===== src/rtl/fifo_pkg.sv =====
// Shared defaults and lane-mask types for the FIFO byte path and its word packer.
package fifo_pkg;

  localparam int DEFAULT_DATA_W         = 8;
  localparam int DEFAULT_BYTES_PER_WORD = 4;
  localparam int MAX_LANES              = 8;

  typedef logic [MAX_LANES-1:0] keep_t;

  localparam keep_t KEEP_ALL = '1;

endpackage : fifo_pkg


===== src/rtl/fifo_word_packer.sv =====
// Pops bytes from a 1-cycle-latency FIFO and packs them little-endian into
// words on a valid/ready master port; flush emits a partially filled word.
module fifo_word_packer
  import fifo_pkg::*;
#(
  parameter int DATA_W         = DEFAULT_DATA_W,
  parameter int BYTES_PER_WORD = DEFAULT_BYTES_PER_WORD
) (
  input  logic                             clk,
  input  logic                             rst,
  input  logic                             fifo_empty,
  output logic                             fifo_rden,
  input  logic [DATA_W-1:0]                fifo_dout,
  input  logic                             flush,
  output logic [DATA_W*BYTES_PER_WORD-1:0] m_data,
  output logic [BYTES_PER_WORD-1:0]        m_keep,
  output logic                             m_valid,
  input  logic                             m_ready
);

  localparam int CW = $clog2(BYTES_PER_WORD + 1);
  localparam logic [CW-1:0] CNT_FULL = CW'(BYTES_PER_WORD);
  localparam logic [CW-1:0] CNT_LAST = CW'(BYTES_PER_WORD - 1);
  localparam logic [BYTES_PER_WORD-1:0] KEEP_FULL = KEEP_ALL[BYTES_PER_WORD-1:0];

  typedef logic [BYTES_PER_WORD-1:0][DATA_W-1:0] lanes_t;

  lanes_t                    acc_q, acc_d;
  logic [CW-1:0]             cnt_q, cnt_d;
  logic                      pend_q;
  logic                      flush_req_q, flush_req_d;
  lanes_t                    m_data_q, m_data_d;
  logic [BYTES_PER_WORD-1:0] m_keep_q, m_keep_d;
  logic                      m_valid_q, m_valid_d;

  lanes_t load_data;
  logic   out_free;
  logic   completing;
  logic   held_full;
  logic   flush_go;

  assign out_free   = !m_valid_q || m_ready;
  assign completing = pend_q && (cnt_q == CNT_LAST);
  assign held_full  = (cnt_q == CNT_FULL);
  assign flush_go   = flush_req_q && !pend_q && out_free;

  // A read may be issued into the last lane only when that lane's word can
  // leave this cycle, so the in-flight byte always has a free lane to land in.
  assign fifo_rden = !rst && !fifo_empty && !flush_req_q && !flush &&
                     (((cnt_q + CW'(pend_q)) < CNT_FULL) || (completing && out_free));

  // NOTE: every combinational output gets a default first so no path can infer a latch.
  always_comb begin
    acc_d       = acc_q;
    cnt_d       = cnt_q;
    m_data_d    = m_data_q;
    m_keep_d    = m_keep_q;
    m_valid_d   = m_valid_q;
    load_data   = acc_q;
    flush_req_d = flush_req_q ? !flush_go : flush;

    if (m_valid_q && m_ready) begin
      m_valid_d = 1'b0;
    end

    if (pend_q) begin
      for (int i = 0; i < BYTES_PER_WORD; i++) begin
        if (cnt_q == CW'(i)) begin
          acc_d[i] = fifo_dout;
        end
      end
      cnt_d = cnt_q + CW'(1);
    end

    if (completing && out_free) begin
      load_data[BYTES_PER_WORD-1] = fifo_dout;
      m_data_d  = load_data;
      m_keep_d  = KEEP_FULL;
      m_valid_d = 1'b1;
      cnt_d     = '0;
    end else if (held_full && out_free) begin
      m_data_d  = acc_q;
      m_keep_d  = KEEP_FULL;
      m_valid_d = 1'b1;
      cnt_d     = '0;
    end else if (flush_go && (cnt_q != '0)) begin
      for (int i = 0; i < BYTES_PER_WORD; i++) begin
        if (CW'(i) >= cnt_q) begin
          load_data[i] = '0;
        end
      end
      m_data_d  = load_data;
      m_keep_d  = KEEP_FULL >> (CNT_FULL - cnt_q);
      m_valid_d = 1'b1;
      cnt_d     = '0;
    end
  end

  // NOTE: sequential state uses non-blocking assignments so all registers update together.
  always_ff @(posedge clk) begin
    if (rst) begin
      // NOTE: the accumulator is cleared too; it is only a few lanes and a clean
      // reset keeps stale bytes from ever reaching m_data.
      acc_q       <= '0;
      cnt_q       <= '0;
      pend_q      <= 1'b0;
      flush_req_q <= 1'b0;
      m_data_q    <= '0;
      m_keep_q    <= '0;
      m_valid_q   <= 1'b0;
    end else begin
      acc_q       <= acc_d;
      cnt_q       <= cnt_d;
      pend_q      <= fifo_rden;
      flush_req_q <= flush_req_d;
      m_data_q    <= m_data_d;
      m_keep_q    <= m_keep_d;
      m_valid_q   <= m_valid_d;
    end
  end

  assign m_data  = m_data_q;
  assign m_keep  = m_keep_q;
  assign m_valid = m_valid_q;

endmodule : fifo_word_packer

===== config.mk =====
export PLATFORM = ihp-sg13g2
export DESIGN_NAME = fifo_word_packer
export DESIGN_NICKNAME = d
export VERILOG_FILES = /design/src/rtl/fifo_pkg.sv /design/src/rtl/fifo_word_packer.sv
export SDC_FILE = /design/constraint.sdc
export NUM_CORES = 1
export LEC_CHECK = 0
export BUFFER_PORTS_ARGS = -buffer_cell sg13g2_buf_2
export CAP_MARGIN = 20
export CORE_UTILIZATION = 50
export DETAILED_ROUTE_END_ITERATION = 10
export GPL_TIMING_DRIVEN = 0
export PLACE_DENSITY = 0.73
export SLEW_MARGIN = 15
export SYNTH_ARGS = -nofsm -noshare
export SYNTH_HDL_FRONTEND = slang
export SYNTH_SLANG_ARGS = --single-unit

===== constraint.sdc =====
create_clock -name clk -period 1.55 [get_ports clk]
set_input_delay 0.155 -clock clk [delete_from_list [all_inputs] [get_ports clk]]
set_output_delay 0.155 -clock clk [all_outputs]
set_load 0.02 [all_outputs]

# After elaboration in Yosys (flattened, before gate mapping)
# Index checks and enable logic that the tools add are counted.
# W data, S select, Z words.
[op_classes] add_sub_neg=3 order_cmp=5 eq_ne=4 n_shift=1 n_mux=15 reduce_logical=29
[op_table] cell="$mux W32" n=3
[op_table] cell="$mux W8" n=4
[op_table] cell="$mux W4" n=3
[op_table] cell="$logic_and A1 B1 Y1" n=11
[op_table] cell="$reduce_and A2 Y1" n=4
[op_table] cell="$logic_not A1 Y1" n=7
[op_table] cell="$eq A3 B2 Y1 const B" n=2
[op_table] cell="$ge A1 B3 Y1 const A" n=2
[op_table] cell="$ge A2 B3 Y1 const A" n=2
[op_table] cell="$reduce_bool A3 Y1" n=2
[op_table] cell="$mux W1" n=5
[op_table] cell="$reduce_bool A4 Y1" n=1
[op_table] cell="$reduce_or A4 Y1" n=1
[op_table] cell="$shr A4 B3 Y4 const A" n=1
[op_table] cell="$add A3 B1 Y3" n=1
[op_table] cell="$add A3 B1 Y3 const B" n=1
[op_table] cell="$eq A3 B1 Y1 const B" n=1
[op_table] cell="$eq A3 B3 Y1 const B" n=1
[op_table] cell="$logic_not A3 Y1" n=1
[op_table] cell="$lt A3 B3 Y1 const B" n=1
[op_table] cell="$sub A3 B3 Y3 const A" n=1
[op_table] cell="$logic_or A1 B1 Y1" n=2
[word_totals] ff_bits=74 inputBits=13 output_inout_bits=38 wordCells=70

# Longest topological paths before layout
# Gate-level depths: netlist (run 1).
[depth] word_depth=7 depth_mapped=7 mapped_depth_nobuf=4

# Worst setup path before layout (run 1)
# OpenSTA, ideal clock, no wires.
[synth_path] path_kind="register -> register" from="register cnt_q[1]" to="register m_data_q, in the netlist m_data[1]" setup_time_ps=122 t_arrival_ps=1018 t_required_ps=1428 slack_ps=410 stages_incl_launch_ff=8 n_path_buf=3 synth_period_minus_slack_ps=1140 cell_sequence="dfrbpq_1 -> buf_4 -> and3_2 -> mux2_1 -> o21ai_1 -> buf_2 -> buf_8 -> mux2_1"
[synth_via] elab_chain_cells=5 elab_cells_between_ends=13 classes_between="order compare (1); eq/ne (2); mux (4); reduce/logical (6)"
[synth_lines] element="from (decl)" line="fifo_word_packer.sv:29" source="logic [CW-1:0] cnt_q, cnt_d;"
[synth_lines] element="from (signal assigned)" line="fifo_word_packer.sv:113" source="cnt_q <= cnt_d;"
[synth_lines] element="$ge A1 B3 Y1" line="fifo_word_packer.sv:88" source="if (CW'(i) >= cnt_q) begin"
[synth_lines] element="$mux W8" line="fifo_word_packer.sv:88"
[synth_lines] element="$mux W32" line="fifo_word_packer.sv:86" source="end else if (flush_go && (cnt_q != '0)) begin"
[synth_lines] element="$mux W32" line="fifo_word_packer.sv:81" source="end else if (held_full && out_free) begin"
[synth_lines] element="$mux W32" line="fifo_word_packer.sv:75" source="if (completing && out_free) begin"
[synth_lines] element="to (signal assigned)" line="fifo_word_packer.sv:116" source="m_data_q <= m_data_d;"
[synth_lines] element="to (decl)" line="fifo_word_packer.sv:32" source="lanes_t m_data_q, m_data_d;"
# Parallel ways exist; a longest one is shown, timed or not. The select of a mux whose other input is x is not followed.
# A chain may end at the register's enable or synchronous reset.

# Worst setup path after layout (run 1)
[layout_path] from="register cnt_q[0]" to="register m_data_q, in the netlist m_data[30]"
[layout_via] elab_chain_cells=5 elab_cells_between_ends=13 classes_between="order compare (1); eq/ne (2); mux (4); reduce/logical (6)"
[layout_lines] element="$ge A2 B3 Y1" line="fifo_word_packer.sv:88"
[layout_lines] element="$mux W8" line="fifo_word_packer.sv:88"
[layout_lines] element="$mux W32" line="fifo_word_packer.sv:86"
[layout_lines] element="$mux W32" line="fifo_word_packer.sv:81"
[layout_lines] element="$mux W32" line="fifo_word_packer.sv:75"
# Parallel ways exist; a longest one is shown, timed or not. The select of a mux whose other input is x is not followed.

==> out/qor.txt, run 1 <==
status: finished with violations
violated checks: max-fanout violations
final setup TNS: 0 ps
routed length on Metal2: 6.49 mm
routability cong.: 0.479
Clock Sinks: 74
routed length per instance: 23.6 microns
antenna violations before repair: 0
Tightest Hold Check Type: in -> reg
IO Count: 51
Final Setup Violations: 0
R2R setup slack: 100 ps
Num CTS Buffers: 17
cell area after layout: 8180 sq um
Place WS: -428 ps
crit-path max FO: 8
post-synthesis sequential area ratio: 55.9%
syn avg cell area: 18.2 sq um
Tmin final: 1450 ps
hold path depth: 3
tap cells: 0
hold buffer count at CTS: 0
vias in the first global route: 2934
count of input and output buffers: 50
Tcrit/Tclk final: 93.6%
Metal3 WL post-DR: 5.25 mm
Antenna Nets Post-Route: 0
HP Start: fifo_dout[7]
leakage: 0.307 uW
fin nets: 534
number of remaining DRC errors: 0
final hold viol count: 0
via count: 2760
DIE HEIGHT: 149 microns
# diodes: 0
Clock Pin Slew Worst Setup and Hold Paths: 30 ps
Clk Tree Root Cell: buf_4
Crit Reg-Reg Endpoint: m_data[30]
Critical Path Sink Type: flip-flop
htree depth: 4
Setup crit start: cnt_q[0]
1st-iter DRT viols: 191
CTS tree: done
first-pass GRT wire length: 19.4 mm
area leader, netlist: dfrbpq_1
routed wire length: 12.4 mm
DP HPWL: 9.33 mm
max-fanout violation count: 1
Synth area leaders: dfrbpq_1 56%, mux2_1 12%, nand2_1 6.8%
Unique masters post-synth: 27
pwr dens: 492 nW/um^2
core area: 12400 sq um
CP Data Arrival Time: 1660 ps
most frequent cells in the layout: 74 x dfrbpq_1, 74 x tiehi, 61 x nand2_1, 53 x buf_2, 44 x mux2_1
routed wl Metal4: 628 microns
layout cell share with drive strength beyond 1: 16.2%
Worst slew margin: 85.5%
YS warnings: 1
FF-to-FF Start: cnt_q[0]
Worst Skew: 3.99 ps
Worst EP required: 1760 ps
RSZ-0062 raised after global routing: no
final setup margin: 98.6 ps
Max Buffers Root-to-Sink: 2
Setup CP Type: reg -> reg
crit path launch type: flip-flop
worst r2r path cells: 10
DRT Pass-1 Iters: 4
Pins Over Slew Limit: 0
maxcap violations: 0
Die X: 149 microns
final core utilization: 65.9%
Post-Syn Area: 6490 sq um
largest net degree at the start of global routing: 17
vias per cell: 5.26
Die Footprint: 22200 sq um
Worst Tran Pin Value: 363 ps
remaining global-route overflow: 0
synthesized flop and latch total: 74
Layout area overhead: 26.1%
Hold Path Sink: acc_q[15]
Fmax: 0.689 GHz
starting density of the core: 52.3%
maximum vdd drop: 13.0 mV
Row Count: 29
Total GRT Usage: 8.01%
Post-Place Cell Area: 7620 sq um
Mapped Cells: 356
clock latency on the worst-skew pair: 330 ps
area share of the largest cell type after synthesis: 55.9%
==> metal layers <==
layer   vias up  GRT usage, %  share of wire [%]
Metal5        -             0                  0
Metal4        0             0                5.1
Metal3       88          12.3                 42
Metal2     1173          20.7                 52
Metal1     1499             -                  -
==> cells in the mapped netlist <==
| cell type | n |
|---|---|
| nand3_1 | 4 |
| nor2_2 | 1 |
| nand3b_1 | 1 |
| tiehi | 1 |
| buf_8 | 1 |
| dfrbpq_1 | 74 |
| buf_1 | 18 |
| xor2_1 | 1 |
| and2_1 | 33 |
| nor2_1 | 7 |
| a22oi_1 | 1 |
| buf_4 | 2 |
| buf_2 | 3 |
| nand2_1 | 61 |
| inv_1 | 4 |
| o21ai_1 | 1 |
| nand2b_1 | 3 |
| nor3_1 | 4 |
| a21oi_1 | 39 |
| nand4_1 | 8 |
| xnor2_1 | 1 |
| and3_1 | 4 |
| and3_2 | 1 |
| mux2_1 | 44 |
| nor2b_1 | 37 |
| or2_1 | 1 |
| or3_1 | 1 |
==> logic make-up after synthesis <==
family | share of synthesized area (%)
and+or+nand+nor | 21.9
DFF | 55.9
muxes | 12.3
AOI/OAI and AO/OA | 5.76
buffers and inverters | 3.58
xor gates and xnor gates | 0.447
other | 0.112
==> what timing repair did <==
item	in CTS	in global routing
setup buffers	1	2
gates resized for setup	11	11
pin swaps	1	3
endpoints found under the setup margin	34	24
==> worst max path at each step <==
stage	to	slack, ps	cells after the start
CTS	m_data[30]	10	9
detailed placement	m_data[3]	-430	10
global placement	m_data[6]	250	7
floorplan	m_data[1]	410	7
global route	fifo_rden	10	8
finish	m_data[30]	100	10
==> metrics by stage <==
| stage | hold WS (ps) | cells | total power [uW] |
|---|---|---|---|
| 5_1_grt | 37.2 | 525 | 4140 |
| 3_3_place_gp | 285 | 479 | 2740 |
| 2_1_floorplan | 261 | 429 | 2700 |
| 3_5_place_dp | 288 | 499 | 2750 |
| 6_report | 37.8 | 525 | 4030 |
| 4_1_cts | 27.9 | 523 | 4050 |
==> layout make-up <==
cell class                 count  area, sq um
clock buffer                  17          392
tie                           74          537
inverter                       4         21.8
buffer                        24          227
fill                         632         4230
sequential                    74         3630
timing repair buffer          73          708
clock inverter                 6         32.7
multi-input combinational    253         2640
==> registers in the layout, summed over array words and instances (netlist names) <==
register and cells:
cnt_q 3, pend_q 1, acc_q 32, m_valid 1, m_keep 4, m_data 32
flush_req_q 1
==> power by group <==
group / switching [uW] / total, uW / internal [uW]
Combinational: 89.5 / 133 / 43.7
Clock: 505 / 1290 / 788
Sequential: 4.29 / 2600 / 2600
Total: 599 / 4030 / 3430
==> worst max-delay path, cell delays in order, from the launching register on <==
cell and delay, ps:
dfrbpq_1 170, buf_4 80, buf_8 80, and3_2 110
mux2_1 130, o21ai_1 140, buf_1 110, buf_1 100
buf_2 110, buf_4 140, mux2_1 170
No activity file was read; power rests on OpenSTA's default activity.
==> run 2: changes to the inputs <==
--- a/config.mk
+++ b/config.mk
@@ -11,6 +11,7 @@
 export DETAILED_ROUTE_END_ITERATION = 10
 export GPL_TIMING_DRIVEN = 0
 export PLACE_DENSITY = 0.73
+export SETUP_SLACK_MARGIN = 0.1
 export SLEW_MARGIN = 15
 export SYNTH_ARGS = -nofsm -noshare
 export SYNTH_HDL_FRONTEND = slang
==> run 2 against run 1 <==
The flow still finishes with violations (max-fanout violations). Power increased by 0.25%. Clock-buffer cell count did not move. Clock power hardly changed. Fmax up 5.2%. Die area did not move. Largest power group unchanged. Highest routed layer is now Metal5.
==> out/qor.txt, run 2 (synthesis results as in run 1) <==
status: finished with violations
violated checks: max-fanout violations
Layout area overhead: 28.5%
Total Power: 4040 uW (+0.25%)
via count: 2803 (+1.6%)
remaining global-route overflow: 0 (unchanged)
worst r2r path cells: 10 (unchanged)
count of input and output buffers: 50 (unchanged)
Tcrit/Tclk final: 89.0% (-4.6 points)
vias per cell: 5.25 (-0.15%)
routed wire length: 12.5 mm (+1.0%)
Max Buffers Root-to-Sink: 2 (unchanged)
Fmax: 0.725 GHz (+5.2%)
DIE HEIGHT: 149 microns (unchanged)
clock latency on the worst-skew pair: 330 ps (about the same)
Final Setup Violations: 0 (unchanged)
power share of the sequential group: 64.4% (-0.2 points)
clock network power share: 32.1% (about the same)
core area: 12400 sq um (unchanged)
most frequent cells in the layout: 74 x tiehi, 73 x dfrbpq_1, 61 x nand2_1, 56 x buf_2, 44 x mux2_1
pwr dens: 484 nW/um^2 (-1.6%)
# fillers: 616 (-2.5%)
Worst Tran Pin Value: 330 ps (-32.5 ps)
DRT Pass-1 Iters: 4 (unchanged)
IO Count: 51 (unchanged)
leakage: 0.302 uW (-1.4%)
NetSw: 603 uW (+0.60%)
Total GRT Usage: 8.06% (+0.045 points)
Num CTS Buffers: 17 (unchanged)
final hold viol count: 0 (unchanged)
routed length on Metal2: 6.73 mm (+3.7%)
max-fanout violation count: 1 (unchanged)
Worst Skew: 4.06 ps (+0.0747 ps)
Row Count: 29 (unchanged)
cell area after layout: 8340 sq um (+1.9%)
Antenna Nets Post-Route: 0 (unchanged)
first-pass GRT wire length: 19.5 mm (+0.74%)
layout cell share with drive strength beyond 1: 16.9% (+0.66 points)
Tmin final: 1380 ps (-72.0 ps)
fin nets: 543 (+1.7%)
Hold Path Sink: flush_req_q
switch share: 14.9% (+0.051 points)
Die X: 149 microns (unchanged)
1st-iter DRT viols: 167 (-13%)
RSZ-0062 raised after global routing: yes
final core utilization: 67.2% (+1.3 points)
Pins Over Slew Limit: 0 (unchanged)
Clk Tree Root Cell: buf_4
maxcap violations: 0 (unchanged)
Die Footprint: 22200 sq um (unchanged)
Setup CP Type: reg -> out
starting density of the core: 52.3% (unchanged)
antenna violations before repair: 0 (unchanged)
combinational cell fraction of total power: 3.5% (+0.2 points)
Worst EP required: 1390 ps (-370 ps)
routed wl Metal4: 501 microns (-20%)
FF-to-FF Start: cnt_q[1]
final cell count without fillers: 534 (+1.7%)
crit-path max FO: 8 (unchanged)
routed length per instance: 23.4 microns (-0.68%)
Post-Place Cell Area: 7620 sq um (unchanged)
top sig layer: Metal5
Internal: 3440 uW (+0.19%)
tap cells: 0 (unchanged)
CTS tree: done
Tightest Hold Check Type: in -> reg
Critical Path Sink Type: output pin
number of remaining DRC errors: 0 (unchanged)
Worst slew margin: 86.8% (+1.3 points)
largest net degree at the start of global routing: 17 (unchanged)
htree depth: 4 (unchanged)
DP HPWL: 9.33 mm (unchanged)
dpl cells: 499 (unchanged)
Clock Pin Slew Worst Setup and Hold Paths: 30 ps (about the same)
CP Data Arrival Time: 1220 ps (-440 ps)
crit path launch type: flip-flop
hold path depth: 3 (unchanged)
Metal3 WL post-DR: 5.22 mm (-0.69%)
maximum vdd drop: 12.8 mV (-1.4%)
commonest non-fill, non-tap cell in the layout: tiehi
HP Start: flush
vias in the first global route: 2953 (+0.65%)
Crit Reg-Reg Endpoint: m_data[3]
Clock Sinks: 74 (unchanged)
R2R setup slack: 180 ps (+80 ps)
# diodes: 0 (unchanged)
routability cong.: 0.479 (unchanged)
## run 2: worst max-delay path by stage
stage	slack, ps	endpoint	cells after the start	from
floorplan	410	m_data[1]	7	cnt_q[1]
global placement	250	m_data[6]	7	cnt_q[0]
detailed placement	-430	m_data[3]	10	cnt_q[1]
global route	90	fifo_rden	8	cnt_q[1]
CTS	120	fifo_rden	8	cnt_q[0]
finish	170	fifo_rden	8	cnt_q[1]
## run 2: critical path, cell delays in order, from the launching register on
cell	delay (ps)
dfrbpq_2	190
buf_8	70
buf_8	70
and3_2	150
buf_8	80
buf_16	60
nor2_2	40
nor3_2	100
buf_2	120
## run 2: timing repair
action                     in CTS  in global routing
resized for setup              18                 15
hold buffers                    0                  0
pin swaps                       1                  3
setup buffers                   2                 10
setup endpoints to repair      34                 21
## run 2: per-layer routing
layer	track usage [%]	up-vias
Metal1	-	1518
Metal2	20.9	1198
Metal3	12.3	82
Metal4	0	5
Metal5	0	-
## run 2: stage by stage
| step | setup slack (ps) | hold slack (ps) | TNS (ps) |
|---|---|---|---|
| 6_report | 171 | 39.7 | 0 |
| 3_5_place_dp | -428 | 288 | -4850 |
| 4_1_cts | 115 | 27.9 | 0 |
| 2_1_floorplan | 410 | 261 | 0 |
| 3_3_place_gp | 246 | 285 | 0 |
| 5_1_grt | 88.7 | 34.2 | 0 |
## run 2: layout make-up
class / instances / area [sq um] / area share, %
Timing Repair Buffer: 82 / 840 / 10.1
Buffer: 24 / 245 / 2.94
Clock inverter: 6 / 32.7 / 0.392
Inverter: 4 / 21.8 / 0.261
Sequential cell: 74 / 3630 / 43.5
Tie cell: 74 / 537 / 6.44
Multi-Input combinational cell: 253 / 2640 / 31.7
Clock buffer: 17 / 392 / 4.70
## run 2: power by group through the flow
stage               Clock [uW]  Combinational (uW)  Sequential (uW)
finish                    1290                 142             2600
floorplan                    0                72.1             2630
global placement             0                 114             2630
detailed placement           0                 124             2630
global route              1390                 159             2600
CTS                       1320                 130             2600
